$ cat src/rtl/spi_frame_master_pkg.sv
// Shared constants, FSM encoding and elaboration helpers for the SPI frame master.
`timescale 1ns/1ps
package spi_frame_pkg;

  localparam int unsigned CMD_W      = 3;
  localparam int unsigned ADDR_W     = 9;
  localparam int unsigned DATA_W     = 8;
  localparam int unsigned FRAME_BITS = CMD_W + ADDR_W + DATA_W;

  localparam logic [CMD_W-1:0] CMD_READ  = 3'b110;
  localparam logic [CMD_W-1:0] CMD_WRITE = 3'b101;

  typedef enum logic [2:0] {
    ST_IDLE,
    ST_LEAD,
    ST_SHIFT,
    ST_TRAIL,
    ST_GAP
  } state_t;

  function automatic int unsigned max_of(input int unsigned a, input int unsigned b);
    return (a > b) ? a : b;
  endfunction

endpackage

$ cat src/rtl/spi_frame_master_bit_sync.sv
// Two-flop synchronizer bringing the slave's MISO into the sys_clk domain.
`timescale 1ns/1ps
module bit_sync (
  input  logic clk,
  input  logic rst_n,
  input  logic d,
  output logic q
);

  logic meta;

  always_ff @(posedge clk or negedge rst_n) begin
    if (!rst_n) begin
      meta <= 1'b0;
      q    <= 1'b0;
    end else begin
      meta <= d;
      q    <= meta;
    end
  end

endmodule

$ cat src/rtl/spi_frame_master.sv
// Mode-0 SPI initiator: sends one FRAME_BITS command frame MSB-first on MOSI while
// capturing MISO, then returns the captured word with a single-cycle rx_valid.
`timescale 1ns/1ps
module spi_frame_master #(
  parameter int unsigned FRAME_BITS = spi_frame_pkg::FRAME_BITS,
  parameter int unsigned CLK_DIV    = 10,
  parameter int unsigned SS_LEAD    = 20,
  parameter int unsigned SS_HOLD    = 20,
  parameter int unsigned SS_GAP     = 20
) (
  input  logic                  sys_clk,
  input  logic                  rst_n,
  input  logic                  start,
  input  logic [FRAME_BITS-1:0] tx_data,
  output logic                  busy,
  output logic [FRAME_BITS-1:0] rx_data,
  output logic                  rx_valid,
  input  logic                  miso_in,
  output logic                  mosi_out,
  output logic                  sclk_out,
  output logic                  ss_out
);

  import spi_frame_pkg::*;

  localparam int unsigned CNT_MAX = max_of(max_of(CLK_DIV, SS_LEAD), max_of(SS_HOLD, SS_GAP));
  localparam int unsigned CNT_W   = $clog2(CNT_MAX + 1);
  localparam int unsigned BIT_W   = $clog2(FRAME_BITS + 1);

  state_t                  state, state_d;
  logic [CNT_W-1:0]        cnt, cnt_d;
  logic [BIT_W-1:0]        bit_cnt, bit_d;
  // Holds only the bits still to be sent; the bit on the wire lives in mosi_out.
  logic [FRAME_BITS-2:0]   tx_sr, tx_sr_d;
  logic [FRAME_BITS-1:0]   rx_sr, rx_sr_d;
  logic [FRAME_BITS-1:0]   rx_data_d;
  logic                    sclk_d, mosi_d, ss_d, busy_d, rx_valid_d;
  logic                    miso_s;

  bit_sync u_miso_sync (
    .clk   (sys_clk),
    .rst_n (rst_n),
    .d     (miso_in),
    .q     (miso_s)
  );

  always_ff @(posedge sys_clk or negedge rst_n) begin
    if (!rst_n) begin
      state    <= ST_IDLE;
      cnt      <= '0;
      bit_cnt  <= '0;
      tx_sr    <= '0;
      rx_sr    <= '0;
      sclk_out <= 1'b0;
      mosi_out <= 1'b0;
      ss_out   <= 1'b0;
      busy     <= 1'b0;
      rx_valid <= 1'b0;
      rx_data  <= '0;
    end else begin
      state    <= state_d;
      cnt      <= cnt_d;
      bit_cnt  <= bit_d;
      tx_sr    <= tx_sr_d;
      rx_sr    <= rx_sr_d;
      sclk_out <= sclk_d;
      mosi_out <= mosi_d;
      ss_out   <= ss_d;
      busy     <= busy_d;
      rx_valid <= rx_valid_d;
      rx_data  <= rx_data_d;
    end
  end

  always_comb begin
    state_d    = state;
    cnt_d      = cnt;
    bit_d      = bit_cnt;
    tx_sr_d    = tx_sr;
    rx_sr_d    = rx_sr;
    sclk_d     = sclk_out;
    mosi_d     = mosi_out;
    ss_d       = ss_out;
    busy_d     = busy;
    rx_valid_d = 1'b0;
    rx_data_d  = rx_data;

    unique case (state)
      ST_IDLE: begin
        if (start) begin
          state_d = ST_LEAD;
          cnt_d   = CNT_W'(SS_LEAD - 1);
          bit_d   = BIT_W'(FRAME_BITS - 1);
          tx_sr_d = tx_data[FRAME_BITS-2:0];
          mosi_d  = tx_data[FRAME_BITS-1];
          sclk_d  = 1'b0;
          ss_d    = 1'b1;
          busy_d  = 1'b1;
        end
      end

      ST_LEAD: begin
        if (cnt == '0) begin
          state_d = ST_SHIFT;
          cnt_d   = CNT_W'(CLK_DIV - 1);
        end else begin
          cnt_d = cnt - CNT_W'(1);
        end
      end

      ST_SHIFT: begin
        if (cnt != '0) begin
          cnt_d = cnt - CNT_W'(1);
        end else if (!sclk_out) begin
          sclk_d = 1'b1;
          cnt_d  = CNT_W'(CLK_DIV - 1);
        end else begin
          // Last cycle of the high phase: capture MISO, then fall and advance.
          rx_sr_d = {rx_sr[FRAME_BITS-2:0], miso_s};
          sclk_d  = 1'b0;
          if (bit_cnt == '0) begin
            state_d = ST_TRAIL;
            mosi_d  = 1'b0;
            cnt_d   = CNT_W'(SS_HOLD - 1);
          end else begin
            bit_d   = bit_cnt - BIT_W'(1);
            mosi_d  = tx_sr[FRAME_BITS-2];
            tx_sr_d = {tx_sr[FRAME_BITS-3:0], 1'b0};
            cnt_d   = CNT_W'(CLK_DIV - 1);
          end
        end
      end

      ST_TRAIL: begin
        if (cnt == '0) begin
          state_d    = ST_GAP;
          ss_d       = 1'b0;
          rx_data_d  = rx_sr;
          rx_valid_d = 1'b1;
          cnt_d      = CNT_W'(SS_GAP - 1);
        end else begin
          cnt_d = cnt - CNT_W'(1);
        end
      end

      ST_GAP: begin
        if (cnt == '0) begin
          state_d = ST_IDLE;
          busy_d  = 1'b0;
        end else begin
          cnt_d = cnt - CNT_W'(1);
        end
      end

      default: state_d = ST_IDLE;
    endcase
  end

endmodule

$ cat config.mk
export PLATFORM = asap7
export DESIGN_NAME = spi_frame_master
export DESIGN_NICKNAME = d
export VERILOG_FILES = /design/src/rtl/spi_frame_master_pkg.sv /design/src/rtl/spi_frame_master_bit_sync.sv /design/src/rtl/spi_frame_master.sv
export SDC_FILE = /design/constraint.sdc
export NUM_CORES = 1
export LEC_CHECK = 0
export BUFFER_PORTS_ARGS = -buffer_cell BUFx2_ASAP7_75t_R
export CAP_MARGIN = 5
export CELL_PAD_IN_SITES_DETAIL_PLACEMENT = 0
export CELL_PAD_IN_SITES_GLOBAL_PLACEMENT = 1
export CORE_ASPECT_RATIO = 0.75
export CORE_MARGIN = 0.75
export CORE_UTILIZATION = 48
export CORNER = BC
export DETAILED_ROUTE_END_ITERATION = 12
export PLACE_DENSITY = 0.87
export SLEW_MARGIN = 20
export SYNTH_ARGS = -nofsm -noshare
export SYNTH_HDL_FRONTEND = slang
export SYNTH_SLANG_ARGS = --single-unit
$ cat constraint.sdc
# times in ps, capacitances in fF
create_clock -name sys_clk -period 250 [get_ports sys_clk]
set_input_delay 37.5 -clock sys_clk [delete_from_list [all_inputs] [get_ports sys_clk]]
set_output_delay 37.5 -clock sys_clk [all_outputs]
set_load 0.5 [all_outputs]
==> flow_summary.yaml, run 1 <==
global_route:
  grt_max_degree: 57
  grtUsagem2_pct: 18.0
  overflow: 0
  grt_util_all_layers_pct: 7.61
  grt_pass1_vias: 3383
  grt_pass1_wl_um: 1530
  grtUsagem4_pct: 3.04
  busiest_layer: "M2"
  grt_use_m3_pct: 14.4
detailed_routing:
  wl_m3_um: 420
  wl_m4_um: 77
  drc: 0
  wire_per_inst_um: 1.55
  viasPerCell: 6.26
  drt-total-wl_um: 898
  drt-m2-wl_um: 372
  firstDrtPassIters: 4
  drt_iter0_drc: 104
  ant_nets: 0
  vias: 3622
critical_path:
  reg2reg_setup_slack_ps: 23
  crit_arrival_ps: 262
  reg2reg_depth: 6
  timing.rr.end: "tx_sr[10]"
  critPathKind: "flop to flop"
  startpoint_type: "flop"
  cp-end-kind: "flop"
  worstPathRequired_ps: 285
  r2r-start: "bit_cnt[1]"
  cp_max_fo: 26
final_layout:
  multi_input_area_um2: 23.5
  instances_no_fill: 579
  num-fill-cells: 659
  final_cell_mix: "DFFASRHQNx1 (79), TIEHIx1 (79), NAND2x1 (63), OA21x2 (62), BUFx2 (52)"
  area_growth_pct: 16.9
  seqCellArea_um2: 29.9
  final_nets: 530
  n_antenna_cell: 0
  drive_gt1_share_pct: 36.2
  final_core_utilization_pct: 58.2
placed_design:
  gp_congestion: 0.533
  place_inst: 560
  port_buffers: 48
  hpwl_um: 634
sta:
  rsz0062_at_grt: "false"
  finalSetupViolCount: 0
  tightest_slew_ps: 87.3
  period_share_pct: 90.8
  maxSlewHeadroom_pct: 72.7
  fin_worst_skew_ps: 3.79
  fmax_mhz: 4410
  final_hold_viol_count: 0
  slew_violations: 0
  finalSetupTns_ps: 0
  fin_crit_ps: 227
worst_hold_path:
  hp-class: "input port to flop"
  hold_depth: 2
  min_from: "tx_data[0]"
  hold_path_end: "tx_sr[0]"
yosys:
  synth_area_per_cell_um2: 0.153
  synth_comb_area_leader: "compound AO/OA/AOI/OAI gates"
  synth.distinct_cells: 35
  synth_simple_gate_area_share_pct: 19.7
  netlist_area_um2: 57.5
  synthAdderAreaFrac_pct: 0.228
  synthCells: 376
  synthTopCellsByArea: "DFFASRHQNx1 (52%), OA21x2 (11%), NAND2x1 (9.6%), AOI21x1 (4.7%), AND2x2 (3.8%)"
  synth-compound-area-share_pct: 20.1
  yosysTopAreaCell: "DFFASRHQNx1"
  synth_seq_cells: 79
  yosysSeqAreaShare_pct: 52.1
  synth_warnings: 1
  synth_top_area_share_pct: 52.1
  synthXorXnorAreaFrac_pct: 0.837
power_and_ir_drop:
  ir_worst_vdd_mv: 3.25
  power_leakage_nw: 36.9
  powerDensity_nw_per_um2: 9050
clocking:
  post-cts-setup-buffer-count: 0
  clock_latency_ps: 48
  cts_buffer_depth: 2
  path_clk_slew_ps: 20
  htreeDepth: 3
  cts_resized: 0
  cts_buffers: 9
  clock-root-buffer: "BUFx4"
  clkSinkCount: 79
  cts_tree: "done"
die:
  start_util_pct: 49.8
  pin_count: 49
  core_area_um2: 116
  row_count: 34
  dieHeight_um: 11.0
  die_w_um: 14.1
  die-area_um2: 155
job:
  drv_cap: 0
outcome:
  outcome: "finished, final reports clean"
how the worst max path moves through the flow:
stage | to | from | slack [ps] | cells after the start
after floorplan | tx_sr[7] | bit_cnt[0] | 56 | 7
after global placement | tx_sr[11] | state[1] | 36 | 6
after detailed placement | tx_sr[10] | state[1] | 35 | 6
after CTS | tx_sr[10] | bit_cnt[1] | 31 | 6
after global routing | tx_sr[10] | bit_cnt[1] | 21 | 6
final | tx_sr[10] | bit_cnt[1] | 23 | 6
final cells by class:
type | count | share of cell area (%)
Tap cell | 68 | 2.95
Timing Repair Buffer | 62 | 7.40
Tie cell | 79 | 5.14
Sequential cell | 79 | 44.5
Multi-Input combinational cell | 237 | 35.0
Clock buffer | 11 | 1.73
Clock inverter | 5 | 0.716
Inverter | 38 | 2.52
registers in the layout, summed over array words and instances (netlist names):
signal,count
rx_data,20
ss_out,1
rx_sr,20
mosi_out,1
busy,1
cnt,5
u_miso_sync.q,1
sclk_out,1
state,3
tx_sr,19
u_miso_sync.meta,1
bit_cnt,5
rx_valid,1
timing repair:
item	4_1_cts	5_1_grt
endpoints found under the setup margin	0	0
endpoints found under the hold margin	4	0
hold buffers	3	0
cells in the mapped netlist (all sizes together):
| library cell | number |
|---|---|
| DFFASRHQN | 79 |
| AO21 | 8 |
| AO221 | 2 |
| AND5 | 2 |
| AOI21 | 23 |
| NAND2 | 63 |
| OR3 | 6 |
| AOI22 | 1 |
| NAND3 | 1 |
| OR2 | 9 |
| AO32 | 3 |
| XOR2 | 2 |
| TIEHI | 1 |
| AND4 | 2 |
| OA211 | 2 |
| OR4 | 3 |
| AND2 | 27 |
| INV | 38 |
| AOI221 | 1 |
| OA21 | 62 |
| XNOR2 | 1 |
| MAJ | 1 |
| OAI21 | 4 |
| OAI22 | 1 |
| BUF | 21 |
| NOR2 | 4 |
| AND3 | 9 |
metrics by stage:
step                      worst slack (ps)  hold slack, ps  power, mW  cell area (um^2)
final                                 23.1            3.53      0.609              67.2
after global routing                  21.4           0.222      0.629              67.2
after CTS                             30.9            2.06      0.612              67.2
after detailed placement              34.9            31.3      0.312              65.4
after global placement                35.9            31.3      0.312              65.4
after floorplan                       56.2            20.6      0.293              60.9
worst max-delay path: stages, from the launching register on:
cell,delay (ps)
DFFASRHQNx1,56
AND5x1,28
OR4x1,27
AO21x2,33
BUFx6f,27
NAND2x1,15
OA21x2,17
power by group:
| group | total, mW | internal, mW | switching [mW] |
|---|---|---|---|
| clock network | 0.304 | 0.124 | 0.180 |
| registers | 0.273 | 0.273 | 0.000536 |
| logic | 0.0313 | 0.00791 | 0.0234 |
layer usage:
| layer | up-vias | part of all wire, % |
|---|---|---|
| M6 | 0 | 0 |
| M4 | 42 | 8.6 |
| M2 | 2014 | 41 |
| M1 | 1408 | - |
| M3 | 158 | 47 |
| M7 | - | 0 |
| M5 | 0 | 3.1 |
logic make-up (layout without fill, tap and decap cells):
kind of cell	Yosys count	after routing
buffers and inverters	59	116
XOR/XNOR	3	3
adder cells (fa/ha/maj)	1	1
AND/OR/NAND/NOR	126	126
flip-flops	79	79
AO/OA/AOI/OAI	107	107
other	1	79
No activity file was read; power rests on OpenSTA's default activity.
==> inputs of run 2 (changes only) <==
--- a/config.mk
+++ b/config.mk
@@ -7,14 +7,12 @@
 export LEC_CHECK = 0
 export BUFFER_PORTS_ARGS = -buffer_cell BUFx2_ASAP7_75t_R
 export CAP_MARGIN = 5
-export CELL_PAD_IN_SITES_DETAIL_PLACEMENT = 0
-export CELL_PAD_IN_SITES_GLOBAL_PLACEMENT = 1
 export CORE_ASPECT_RATIO = 0.75
 export CORE_MARGIN = 0.75
-export CORE_UTILIZATION = 48
+export CORE_UTILIZATION = 59
 export CORNER = BC
 export DETAILED_ROUTE_END_ITERATION = 12
-export PLACE_DENSITY = 0.87
+export PLACE_DENSITY = 0.88
 export SLEW_MARGIN = 20
 export SYNTH_ARGS = -nofsm -noshare
 export SYNTH_HDL_FRONTEND = slang
==> run 2 against run 1 <==
Net effect:
- setup slack better by 9.7 ps
- sequential cell count is the same
- core utilization increased by 12 points
- first-iteration DRC count increased by 15%
- clock skew down 0.33 ps
- fmax increased by 4.5%
- combinational power is 1% higher
- largest power group unchanged
- highest routed layer unchanged
==> flow_summary.yaml, run 2 (same netlist as run 1, synthesis figures left out) <==
outcome:
  outcome: "finished, final reports clean"
detailed_routing:
  drc: 0
  drt_iter0_drc: 120
  ant_nets: 0
  wire_per_inst_um: 1.60
  drt-total-wl_um: 919
  highest_layer: "M5"
  wl_m4_um: 85
  firstDrtPassIters: 3
  wl_m3_um: 454
  vias: 3712
  drt-m2-wl_um: 351
  viasPerCell: 6.47
final_layout:
  area_growth_pct: 16.6
  final_cell_mix: "DFFASRHQNx1 (79), TIEHIx1 (79), NAND2x1 (63), OA21x2 (62), BUFx2 (53)"
  seqCellArea_um2: 29.9
  n_antenna_cell: 0
  drive_gt1_share_pct: 36.3
  multi_input_area_um2: 23.5
  num-fill-cells: 459
  final_nets: 531
  reg_top3: "rx_data (20), rx_sr (20), tx_sr (19)"
critical_path:
  reg2reg_setup_slack_ps: 33
  reg2reg_depth: 6
  crit_family: "buffers and inverters"
  critPathSlowestCell: "DFFASRHQNx1"
  critPathKind: "flop to flop"
  cp_num_buf_inv: 3
  r2r-start: "state[2]"
  max_stage_delay_ps: 64
  worstPathRequired_ps: 284
  cp_max_fo: 13
  cp-end-kind: "flop"
  cp_cell_sequence: "INVx1 -> OR4x1 -> OR2x2 -> INVx3 -> BUFx3 -> OA21x2"
  startpoint_type: "flop"
  crit_arrival_ps: 252
  timing.rr.end: "rx_data[19]"
die:
  core_area_um2: 95.4
  start_util_pct: 60.3
  row_count: 31
  die-area_um2: 130
  die_w_um: 12.9
  dieHeight_um: 10.1
  pin_count: 49
clocking:
  cts_tree: "done"
  cts_buffers: 9
  path_clk_slew_ps: 18
  htreeDepth: 3
  clock_latency_ps: 48
  post-cts-setup-buffer-count: 0
  cts_buffer_depth: 2
  clkSinkCount: 79
  clock-root-buffer: "BUFx4"
global_route:
  grt_pass1_vias: 3453
  overflow: 0
  grt_max_degree: 47
  grt_util_all_layers_pct: 9.45
  grt_pass1_wl_um: 1570
power_and_ir_drop:
  power_leakage_nw: 37.0
  powerDensity_nw_per_um2: 8970
  swShare_pct: 32.4
  switchingPower_mw: 0.195
  clock_power_share_pct: 49.2
  internal_power_mw: 0.406
  p_seq_share_pct: 45.5
  ir_worst_vdd_mv: 3.44
  power_frac_comb_pct: 5.3
sta:
  period_share_pct: 86.9
  fmax_mhz: 4600
  rsz0062_at_grt: "false"
  finalSetupViolCount: 0
  tightest_slew_ps: 82.4
  fin_crit_ps: 217
  final_hold_viol_count: 0
  hold_ws_ps: 2.74
  slew_violations: 0
  maxSlewHeadroom_pct: 74.2
  fin_worst_skew_ps: 3.45
  finalSetupTns_ps: 0
job:
  drv_cap: 0
worst_hold_path:
  hp-class: "input port to asynchronous set/reset pin"
placed_design:
  hpwl_um: 672
  port_buffers: 48
  gp_congestion: 0.552
## run 2: cell count changes in the layout (fill, tap and decap cells not counted)
cell and change:
INVx3 +1, BUFx2 +1, BUFx3 +2, INVx5 -1, INVx4 -1, BUFx6f -1
## run 2: area by class of cell
class | count | area share, %
clock buffer | 12 | 1.85
clock inverter | 4 | 0.544
inverter | 38 | 2.52
multi-input combinational | 237 | 35.1
sequential | 79 | 44.7
tap | 62 | 2.70
tie | 79 | 5.15
timing repair buffer | 63 | 7.46
## run 2: power groups by stage
stage          clock [mW]  combinational (mW)  sequential [mW]
3_3_place_gp            0              0.0301            0.282
3_5_place_dp            0              0.0301            0.282
5_1_grt             0.314              0.0342            0.273
4_1_cts             0.301              0.0313            0.274
6_report            0.296              0.0317            0.274
2_1_floorplan           0              0.0113            0.282
## run 2: timing repair
| item | 4_1_cts | 5_1_grt |
|---|---|---|
| endpoints found under the hold margin | 13 | 0 |
| setup endpoints to repair | 0 | 0 |
| gates resized for setup | 0 | 0 |
| hold buffers | 3 | 0 |
## run 2: per-layer routing
layer	up-vias	GRT usage, %
M6	0	0
M3	213	18.6
M7	-	0
M4	40	3.86
M5	0	2.54
M1	1410	-
M2	2049	21.7
## run 2: stage by stage
step	setup slack [ps]	utilization [%]	power, mW	instance area, um^2	instances
final	32.8	70.3	0.601	67.0	574
after global routing	27.6	70.3	0.622	67.0	574
after CTS	35.3	70.3	0.606	67.0	574
after detailed placement	38.6	68.4	0.312	65.2	555
after global placement	42.9	68.4	0.312	65.2	555
after floorplan	56.2	-	0.293	60.9	454
## run 2: worst register-to-register path, stage delays in order (launching register included)
cell and delay [ps]:
DFFASRHQNx1 64, INVx1 24, OR4x1 28, OR2x2 20
INVx3 17, BUFx3 29, OA21x2 22
## run 2: worst max path at each step
stage,start,endpoint,slack (ps),cells past startpoint
final,state[2],rx_data[19],33,6
after detailed placement,state[2],rx_data[6],39,6
after CTS,state[2],rx_data[17],35,6
after floorplan,bit_cnt[0],tx_sr[7],56,7
after global placement,bit_cnt[1],tx_sr[1],43,6
after global routing,state[2],rx_data[18],28,6
